$ cat config.mk
export PLATFORM = ihp-sg13g2
export DESIGN_NAME = vec_sum_activate
export DESIGN_NICKNAME = d
export VERILOG_FILES = /design/src/rtl/vec_sum_activate.sv
export SDC_FILE = /design/constraint.sdc
export NUM_CORES = 2
export LEC_CHECK = 0
export ABC_AREA = 1
export BUFFER_PORTS_ARGS = -buffer_cell sg13g2_buf_4
export CORE_MARGIN = 35
export CORE_UTILIZATION = 30
export CTS_CLUSTER_SIZE = 8
export DETAILED_ROUTE_END_ITERATION = 16
export GPL_TIMING_DRIVEN = 1
export HOLD_SLACK_MARGIN = 0.15
export SLEW_MARGIN = 20
export SYNTH_ARGS = -nofsm -noshare
export SYNTH_HDL_FRONTEND = slang
export SYNTH_SLANG_ARGS = --single-unit
$ cat constraint.sdc
create_clock -name clk_i -period 20.7 [get_ports clk_i]
set_clock_uncertainty 0.1 [all_clocks]
set_input_delay 6.21 -clock clk_i [delete_from_list [all_inputs] [get_ports clk_i]]
set_output_delay 6.21 -clock clk_i [all_outputs]
set_load 0.1 [all_outputs]
$ cat src/rtl/vec_sum_activate.sv
// vec_sum_activate
//   Back end of the 4x4 vector-matrix product in the fixed-point XOR
//   network. Each of the 4 neurons sums its 4 signed fixed-point products
//   plus a bias using saturating adds, one add per cycle on a single shared
//   accumulator. The sum then goes through a selectable activation. All 4
//   results are published together with a one-cycle done pulse.
//
// Parameters
//   ACT   activation: 0 = identity, 1 = ReLU, 2 = hard sigmoid
//   FRAC  fractional bits of the signed 32-bit fixed-point format
//
// Ports
//   clk_i      rising-edge clock
//   reset_i    asynchronous active-high reset
//   start_i    run request, only looked at while idle
//   product_i  16 signed products; neuron j uses entries 4j..4j+3
//   bias_i     4 signed biases, one per neuron
//   out_o      4 activated neuron results, registered
//   done_o     one-cycle pulse marking out_o/ovf_o as freshly valid
//   busy_o     high while a run is in progress
//   ovf_o      some add in the last run saturated
module vec_sum_activate #(
  parameter int ACT  = 2,
  parameter int FRAC = 16
) (
  input  logic              clk_i,
  input  logic              reset_i,
  input  logic              start_i,
  input  logic [15:0][31:0] product_i,
  input  logic [3:0][31:0]  bias_i,
  output logic [3:0][31:0]  out_o,
  output logic              done_o,
  output logic              busy_o,
  output logic              ovf_o
);

  typedef enum logic [1:0] {IDLE, ACC, ACTIVATE} state_t;

  localparam logic signed [31:0] HALF = 32'sd1 <<< (FRAC - 1);
  localparam logic signed [31:0] ONE  = 32'sd1 <<< FRAC;

  state_t            state_q, state_d;
  logic [15:0][31:0] capProd_q, capProd_d;
  logic [3:0][31:0]  capBias_q, capBias_d;
  logic [31:0]       acc_q, acc_d;
  logic [2:0][31:0]  res_q, res_d;
  logic [3:0][31:0]  out_q, out_d;
  logic [1:0]        j_q, j_d;
  logic [1:0]        k_q, k_d;
  logic              ovfInt_q, ovfInt_d;
  logic              ovf_q, ovf_d;
  logic              done_q, done_d;
  logic              busy_q, busy_d;

  logic [31:0]       addBase;
  logic [32:0]       addRes;

  // Saturating signed add. Bit 32 of the result flags saturation.
  function automatic logic [32:0] satAdd(input logic [31:0] a, input logic [31:0] b);
    logic [32:0] s;
    s = {a[31], a} + {b[31], b};
    if (s[32] != s[31])
      return {1'b1, (s[32] ? 32'h8000_0000 : 32'h7FFF_FFFF)};
    return {1'b0, s[31:0]};
  endfunction

  // Activation. The hard sigmoid is 0.5 + x/4 clamped to [0, 1.0].
  // x>>>2 cannot push 0.5 + x/4 past 32 bits, so only the clamp is needed.
  function automatic logic [31:0] activate(input logic [31:0] x);
    logic signed [31:0] xs;
    logic signed [31:0] t;
    xs = x;
    t  = HALF + (xs >>> 2);
    if (ACT == 1)
      return xs[31] ? 32'd0 : x;
    if (ACT == 2) begin
      if (t < 0)   return 32'd0;
      if (t > ONE) return ONE;
      return t;
    end
    return x;
  endfunction

  // The first add of a neuron starts from its bias. Later adds start from
  // the running sum.
  always_comb begin
    addBase = (k_q == 2'd0) ? capBias_q[j_q] : acc_q;
    addRes  = satAdd(addBase, capProd_q[{j_q, k_q}]);
  end

  // Next-state and datapath. out only changes on the final activate step,
  // so a run aborted by reset never leaves a partial result behind.
  always_comb begin
    state_d   = state_q;
    capProd_d = capProd_q;
    capBias_d = capBias_q;
    acc_d     = acc_q;
    res_d     = res_q;
    out_d     = out_q;
    j_d       = j_q;
    k_d       = k_q;
    ovfInt_d  = ovfInt_q;
    ovf_d     = ovf_q;
    done_d    = 1'b0;
    busy_d    = busy_q;
    case (state_q)
      IDLE: begin
        if (start_i) begin
          capProd_d = product_i;
          capBias_d = bias_i;
          ovfInt_d  = 1'b0;
          j_d       = 2'd0;
          k_d       = 2'd0;
          busy_d    = 1'b1;
          state_d   = ACC;
        end
      end
      ACC: begin
        acc_d = addRes[31:0];
        if (addRes[32])
          ovfInt_d = 1'b1;
        k_d = k_q + 2'd1;
        if (k_q == 2'd3)
          state_d = ACTIVATE;
      end
      ACTIVATE: begin
        if (j_q != 2'd3) begin
          res_d[j_q] = activate(acc_q);
          j_d        = j_q + 2'd1;
          k_d        = 2'd0;
          state_d    = ACC;
        end else begin
          out_d   = {activate(acc_q), res_q};
          done_d  = 1'b1;
          ovf_d   = ovfInt_q;
          busy_d  = 1'b0;
          state_d = IDLE;
        end
      end
      default: state_d = IDLE;
    endcase
  end

  // State and datapath registers.
  always_ff @(posedge clk_i or posedge reset_i) begin
    if (reset_i) begin
      state_q   <= IDLE;
      capProd_q <= '0;
      capBias_q <= '0;
      acc_q     <= '0;
      res_q     <= '0;
      out_q     <= '0;
      j_q       <= '0;
      k_q       <= '0;
      ovfInt_q  <= 1'b0;
      ovf_q     <= 1'b0;
      done_q    <= 1'b0;
      busy_q    <= 1'b0;
    end else begin
      state_q   <= state_d;
      capProd_q <= capProd_d;
      capBias_q <= capBias_d;
      acc_q     <= acc_d;
      res_q     <= res_d;
      out_q     <= out_d;
      j_q       <= j_d;
      k_q       <= k_d;
      ovfInt_q  <= ovfInt_d;
      ovf_q     <= ovf_d;
      done_q    <= done_d;
      busy_q    <= busy_d;
    end
  end

  assign out_o  = out_q;
  assign done_o = done_q;
  assign busy_o = busy_q;
  assign ovf_o  = ovf_q;

endmodule

$ cat ihp-sg13g2_excerpts/config.mk
# Some lines of ihp-sg13g2/config.mk
# A value set with ?= is a default, which the design's own settings replace.
export DONT_USE_CELLS += \
sg13g2_lgcp_1 \
sg13g2_sighold \
sg13g2_slgcp_1 \
sg13g2_dfrbp_2
export IO_PLACER_V ?= Metal2
export IO_PLACER_H ?= Metal3
export CORE_MARGIN ?= 17.5
export PLACE_DENSITY ?= 0.65
export MIN_ROUTING_LAYER    ?= Metal2
export MAX_ROUTING_LAYER    ?= Metal5
$ cat ihp-sg13g2_excerpts/tech.lef
# Some lines of ihp-sg13g2/lef/sg13g2_tech.lef
LAYER Metal2
  TYPE ROUTING ;
  DIRECTION VERTICAL ;
  PITCH 0.48 ;
  WIDTH 0.20 ;
END Metal2
LAYER Metal3
  TYPE ROUTING ;
  DIRECTION HORIZONTAL ;
  PITCH 0.42 ;
  WIDTH 0.20 ;
END Metal3
LAYER Metal4
  TYPE ROUTING ;
  DIRECTION VERTICAL ;
  PITCH 0.48 ;
  WIDTH 0.20 ;
END Metal4
LAYER Metal5
  TYPE ROUTING ;
  DIRECTION HORIZONTAL ;
  PITCH 0.42 ;
  WIDTH 0.20 ;
END Metal5
# Some lines of ihp-sg13g2/lef/sg13g2_stdcell.lef
SITE CoreSite
  CLASS CORE ;
  SIZE 0.48 BY 3.78 ;
END CoreSite
$ cat ihp-sg13g2_excerpts/setRC.tcl
# Some lines of ihp-sg13g2/setRC.tcl
# kohm/um and pF/um, for estimates until the routed wires are extracted.
set_layer_rc -layer Metal2 -resistance 2.53519E-03 -capacitance 1.69121E-04
set_layer_rc -layer Metal3 -resistance 1.54329E-03 -capacitance 1.82832E-04
set_layer_rc -layer Metal4 -resistance 6.31424E-04 -capacitance 1.66454E-04
set_layer_rc -layer Metal5 -resistance 6.84051E-04 -capacitance 8.57431E-05
set_wire_rc -signal -resistance 2.07259E-03 -capacitance 1.73072E-04
set_wire_rc -clock -resistance 2.48603E-03 -capacitance 1.44812E-04
$ cat ihp-sg13g2_excerpts/cells.lib
/* An excerpt, not the whole library; the values are those that the flow read. Cells: for some kinds
   of gate, the type with the most total area after synthesis. Some cells of the worst setup path
   after synthesis are included. Delay tables are given for some arcs of that path, cut to the rows
   and columns near its slews and loads. Where several tables fit an arc's edges, the slowest sets
   its delay; tables that set no delay on this path are left out. Other cells, attributes and tables
   are omitted. */
/* ihp-sg13g2/lib/sg13g2_stdcell_typ_1p20V_25C.lib */
library (sg13g2_stdcell_typ_1p20V_25C) {
  delay_model : table_lookup;
  capacitive_load_unit (1,pf);
  leakage_power_unit : "1pW";
  time_unit : "1ns";
  voltage_unit : "1V";
  nom_temperature : 25;
  nom_voltage : 1.2;
  operating_conditions (sg13g2_stdcell_typ_1p20V_25C) {
    process : 1;
    temperature : 25;
    voltage : 1.2;
  }
  lu_table_template (TIMING_DELAY_7x7ds1) {
    variable_1 : input_net_transition;
    variable_2 : total_output_net_capacitance;
  }
  cell (sg13g2_a22oi_1) {
    area : 10.8486;
    cell_leakage_power : 138.865;
    pin (Y) {
      direction : "output";
      function : "!((A1*A2)+(B1*B2))";
    }
    pin (A1) {
      direction : "input";
      capacitance : 0.00310361;
      rise_capacitance : 0.00308057;
      fall_capacitance : 0.00312665;
    }
    pin (A2) {
      direction : "input";
      capacitance : 0.00309569;
      rise_capacitance : 0.00314706;
      fall_capacitance : 0.00304433;
    }
    pin (B1) {
      direction : "input";
      capacitance : 0.00303787;
      rise_capacitance : 0.00317505;
      fall_capacitance : 0.0029007;
    }
    pin (B2) {
      direction : "input";
      capacitance : 0.00301539;
      rise_capacitance : 0.00307879;
      fall_capacitance : 0.002952;
    }
  }
  cell (sg13g2_buf_1) {
    area : 7.2576;
    pin (X) {
      direction : "output";
      function : "A";
      timing () {
        related_pin : "A";
        timing_sense : positive_unate;
        timing_type : combinational;
        cell_rise (TIMING_DELAY_7x7ds1) {
          index_1 ("0.0186, 0.0966, 0.174");
          index_2 ("0.001, 0.0234, 0.039, 0.0648");
          values ( \
            "0.0497009, 0.115315, 0.158891, 0.230819", \
            "0.0829743, 0.149228, 0.192875, 0.26469", \
            "0.103788, 0.170779, 0.214343, 0.286279" \
          );
        }
      }
    }
    pin (A) {
      direction : "input";
      capacitance : 0.00226339;
      rise_capacitance : 0.00229273;
      fall_capacitance : 0.00223405;
    }
  }
  cell (sg13g2_dfrbpq_1) {
    area : 48.9888;
    cell_leakage_power : 510.516;
    pin (Q) {
      direction : "output";
      function : "IQ";
    }
    pin (CLK) {
      direction : "input";
      capacitance : 0.00276968;
      rise_capacitance : 0.00296935;
      fall_capacitance : 0.00253673;
    }
    pin (D) {
      direction : "input";
      capacitance : 0.00141962;
      rise_capacitance : 0.00140953;
      fall_capacitance : 0.00142972;
    }
    pin (RESET_B) {
      direction : "input";
      capacitance : 0.00508666;
      rise_capacitance : 0.00509659;
      fall_capacitance : 0.00507838;
    }
    ff (IQ,IQN) {
      clear : "RESET_B'";
      clocked_on : "CLK";
      next_state : "D";
    }
  }
  cell (sg13g2_mux2_1) {
    area : 18.144;
    cell_leakage_power : 246.339;
    pin (X) {
      direction : "output";
      function : "(!S*A0)+(S*A1)";
      timing () {
        related_pin : "S";
        timing_sense : negative_unate;
        timing_type : combinational;
        when : "(A0 * !A1)";
        cell_fall (TIMING_DELAY_7x7ds1) {
          index_1 ("0.174, 0.3294");
          index_2 ("0.001, 0.0234, 0.039");
          values ( \
            "0.193266, 0.259153, 0.295551", \
            "0.223782, 0.289763, 0.326061" \
          );
        }
      }
    }
    pin (A0) {
      direction : "input";
      capacitance : 0.00278055;
      rise_capacitance : 0.00282301;
      fall_capacitance : 0.00273808;
    }
    pin (A1) {
      direction : "input";
      capacitance : 0.00288461;
      rise_capacitance : 0.0029269;
      fall_capacitance : 0.00284232;
    }
    pin (S) {
      direction : "input";
      capacitance : 0.00505031;
      rise_capacitance : 0.00509659;
      fall_capacitance : 0.00500403;
    }
  }
  cell (sg13g2_nand2_1) {
    area : 7.2576;
    cell_leakage_power : 81.2456;
    pin (Y) {
      direction : "output";
      function : "!(A*B)";
      timing () {
        related_pin : "B";
        timing_sense : negative_unate;
        timing_type : combinational;
        cell_rise (TIMING_DELAY_7x7ds1) {
          index_1 ("0.0186, 0.0966");
          index_2 ("0.001, 0.0234");
          values ( \
            "0.0264791, 0.090237", \
            "0.0522366, 0.133473" \
          );
        }
      }
    }
    pin (A) {
      direction : "input";
      capacitance : 0.00288593;
      rise_capacitance : 0.00292764;
      fall_capacitance : 0.00284422;
    }
    pin (B) {
      direction : "input";
      capacitance : 0.00297812;
      rise_capacitance : 0.00309603;
      fall_capacitance : 0.0028602;
    }
  }
}
# == Word level (Yosys, flattened, before mapping) ==
# Index checks and enable logic that the tools add are counted.
# Widths: inputs -> output; s select.
# totals
mem_bits_rw,0
register_bits,906
memories,0
output_inout_bits,131
inputBits,643
romBits,0
latchBits,0
word_cells,124
# classes
mul,0
magnitude_cmp,5
muxes,55
bitwise_logic,1
shifts,0
n_reduce_logical,14
add_sub_neg,4
div,0
eq_ne,10
# ops
cell,n
$mux 32,15
$bmux 32 s4,1
$bwmux 96,1
$mux 33,2
$bmux 32 s2,1
$demux 32 s2,1
$add 32x32->33,1
$add 17x30->31 const A,1
$gt 31x18->1 const B,1
$lt 31x1->1 const B,1
$mux 1,24
$ne 2x2->1 const B,6
$pmux 2 s3,2
$reduce_and 3->1,4
$mux 2,5
$reduce_and 2->1,4
$lt 4x5->1 const B,1
$add 2x1->2 const B,2
$eq 2x2->1 const B,2
$logic_not 2->1,2
$pmux 1 s2,2
$pmux 2 s2,1
$reduce_bool 2->1,2
$lt 2x3->1 const B,1
other kinds (6),6

# == Depth between registers and ports, before layout ==
# logic_depth
word_depth,14
depth_mapped,46
depth_no_buf,43

# == Worst setup path after synthesis ==
# Ideal clock, no wire load.
# synth_timing
path_type,input port to flip-flop
from,input port start_i
to,register capBias_q[1] (netlist name)
t_required_ns,20.478
path_buffers,4
path_stages,6
arrival_time_ns,7.038
path_slack_ns,13.440
path_cell_list,nand2_1 > buf_1 > buf_1 > buf_1 > buf_1 > mux2_1
# synth_via
elab_chain_cells,1
# synth_rtl
item,line,rtl
start: declaration,28,"input logic start_i,"
$reduce_and 2->1 (no line),-,
end signal: assignment,162,capBias_q <= capBias_d;
end: declaration,44,"logic [3:0][31:0] capBias_q, capBias_d;"
# Every way passes these cells.
# A chain may end at the register's enable or synchronous reset.

# == The excerpt's cells in the synthesized netlist ==
# synth_cells_by_type
cell,n,total_area_um2
dfrbpq_1,801,39240.0
mux2_1,689,12501.2
a22oi_1,293,3178.6
nand2_1,220,1596.7
buf_1,212,1538.6
types not in the excerpt (31),792,7889.0
all cells,3007,65944.2

# == Cell delays on the worst setup path before layout ==
# Ideal clock, no wire load.
# synth_launch
path_type,input port to flip-flop
port_arrival_ns,6.2100
# synth_path_arcs
cell,pins,edges,input_slew_ns,fanout,output_load_pF,arc_delay_ns,t_out_ns
nand2_1,B -> Y,fall -> rise,0.0000,1,0.0023,0.0238,6.2338
buf_1,A -> X,rise -> rise,0.0230,5,0.0115,0.0822,6.3160
buf_1,A -> X,rise -> rise,0.0564,8,0.0183,0.1169,6.4329
buf_1,A -> X,rise -> rise,0.0841,10,0.0313,0.1658,6.5987
buf_1,A -> X,rise -> rise,0.1356,10,0.0510,0.2370,6.8357
mux2_1,S -> X,rise -> fall,0.2152,1,0.0014,0.2026,7.0383
# synth_capture
arrival_time_ns,7.0383
t_required_ns,20.4783
path_slack_ns,13.4400

==> run metrics <==
final net count 4664; CP arrival 8.46 ns; Max VDD drop 3.61 mV; postcts setup bufs 0; synthesized flop and latch total 801; Routed wire per std cell 47.1 um; most common cell after layout, fill and taps aside dfrbpq_1; startpoint types primary input; measured slew at the worst slew-check pin 0.576 ns; insertion delay to the later sink of the worst-skew pair 0.36 ns; # IOs 774; maximum clock insertion buffer count 3; RSZ-0062 raised after global routing no; Slew HR 0.770; vias 25700; antenna violations before repair 0; Critical Path Start reset_i; Final Max Slew Viols 0; Seq/Total Area, Yosys 0.595; final setup fails 0; P&R area growth vs syn 25.4%; period utilization 0.405; mean post-synth cell area 21.9 um2; f_max 119 MHz; maxcap violations 0; diodes inserted 0; pwr dens 82.3 nW/um2; # clock sinks 801; Worst Setup End Kind async pin; Pleak 9.13 uW; grt ovf 0; cell taking the most area after synthesis dfrbpq_1; routed vias/inst 6.36; top_reg_cell synth dfrbpq_1; cts bufs inserted 118; 1st-iter DRT viols 1117; kind of critical path in -> async; H-tree levels 4; root buf cell buf_16; share of layout cells above drive strength 1 0.221; Yosys top cell area share 0.595; die area 290000 um2; dpl hpwl 160000 um; routed wire length 190000 um; Initial Util 0.303; CP Data Required Time 20.77 ns; hold wc startpoint capBias_q[5]; top cells by area, synth dfrbpq_1, mux2_1, a22oi_1; final hold viol count 0; Mapped Cells 3007; Hold/Removal Path Class reg -> reg; max-fanout violation count 1; Tmin final 8.39 ns; CTS Hold Bufs 0; TAP cells 0; run status finished with violations; drt drc 0; failing checks fanout limit; Fillers 13000; first-pass GRT wire length 258000 um; Synth Cell Area 66000 um2; Port-buffer cells 713; Chip Width 539 um; Routed Antenna Nets 0; DRT Pass-1 Iters 5; post-CTS sizing 0; area of the core 218000 um2; crit-path max FO 8; CTS tree built; clk slew on worst S/H paths 0.02 ns; TNS Setup 0 ns; most frequent cells in the layout dfrbpq_1, buf_4, mux2_1; Std-Cell Rows 123; Final GP Congestion 0.601; Synth cell types 36; final core utilization 0.380; die height 539 um; synth warn 1; gr usage total 0.0820; largest net degree at the start of global routing 17; FF-to-FF Start k_q[0]; number of global-route vias before repair 28600
==> worst max-delay path: stages <==
cell,delay [ns]
buf_4,0.06
inv_1,0.11
buf_1,0.20
buf_1,0.29
buf_1,0.32
buf_1,0.25
buf_1,0.24
buf_1,0.24
buf_1,0.25
buf_1,0.26
==> cells by family after synthesis <==
family	Yosys count	share of synthesized area
muxes	689	0.190
DFF	801	0.595
AOI/OAI and AO/OA	539	0.0824
and+or+nand+nor	601	0.0768
xor gates and xnor gates	31	0.00682
buffers and inverters	345	0.0492
other	1	0.000110
==> layer usage <==
metal	track usage	wire length [um]	up-vias
Metal1	-	-	13300
Metal2	0.163	83700	12100
Metal3	0.163	104000	329
Metal4	0.00109	2650	6
Metal5	0	19	-
==> area by class of cell <==
class                   count  area (um2)  area share
flip-flops and latches    801       39200       0.474
clock buffers             130        5880      0.0710
multi-input cells        1860       23500       0.284
inverters                  60         374     0.00452
tie cells                  60         435     0.00526
clock inverters             3        18.1    0.000219
repair buffers           1120       13300       0.161
==> through the flow <==
stage | power, uW | worst slack [ns] | area, um2 | std cells | hold WS, ns
3_5_place_dp | 5460 | 11.93 | 76800 | 3901 | 0.186
3_3_place_gp | 5430 | 12.01 | 76800 | 3901 | 0.179
2_1_floorplan | 5010 | 0.762 | 66400 | 3066 | 0.166
6_report | 6800 | 12.31 | 82700 | 4034 | 0.192
4_1_cts | 6840 | 12.37 | 82700 | 4034 | 0.193
5_1_grt | 7160 | 12.19 | 82700 | 4034 | 0.212
==> registers in the layout, summed over array words and instances (netlist names), 2 cells and up <==
signal,cells
capBias_q,128
res_q,51
j_q,2
capProd_q,512
k_q,2
out_o,68
state_q,2
acc_q,32
==> synth_stat cells, types with 3 or more instances <==
| cell type | instances |
|---|---|
| a21oi_1 | 224 |
| a22oi_1 | 293 |
| and2_1 | 5 |
| buf_1 | 212 |
| buf_16 | 4 |
| buf_2 | 21 |
| buf_4 | 19 |
| buf_8 | 29 |
| dfrbpq_1 | 801 |
| inv_1 | 52 |
| inv_2 | 3 |
| inv_4 | 3 |
| mux2_1 | 689 |
| nand2_1 | 220 |
| nand2_2 | 32 |
| nand2b_1 | 35 |
| nand3_1 | 54 |
| nand4_1 | 24 |
| nor2_1 | 145 |
| nor2_2 | 4 |
| nor2b_1 | 39 |
| nor3_1 | 4 |
| nor4_1 | 7 |
| o21ai_1 | 17 |
| or4_1 | 26 |
| xnor2_1 | 16 |
| xor2_1 | 15 |
==> worst paths after layout <==
kind	endpoint	slack [ns]	cells past startpoint
min in group asynchronous	capProd_q[330]	6.06	2
worst min-delay path	capBias_q[5]	0.19	2
worst max-delay path	out_o[44]	12.31	10
worst min register to register	capBias_q[5]	0.19	2
worst max register to register	acc_q[5]	15.16	46
max in group clk_i	capProd_q[43]	12.48	10
==> where the power goes <==
part / internal (uW) / switching [uW] / total [uW]
registers: 3090 / 261 / 3350
logic: 990 / 1080 / 2070
clock network: 907 / 471 / 1390
total: 4980 / 1810 / 6800
No activity file was read; power rests on OpenSTA's default activity.
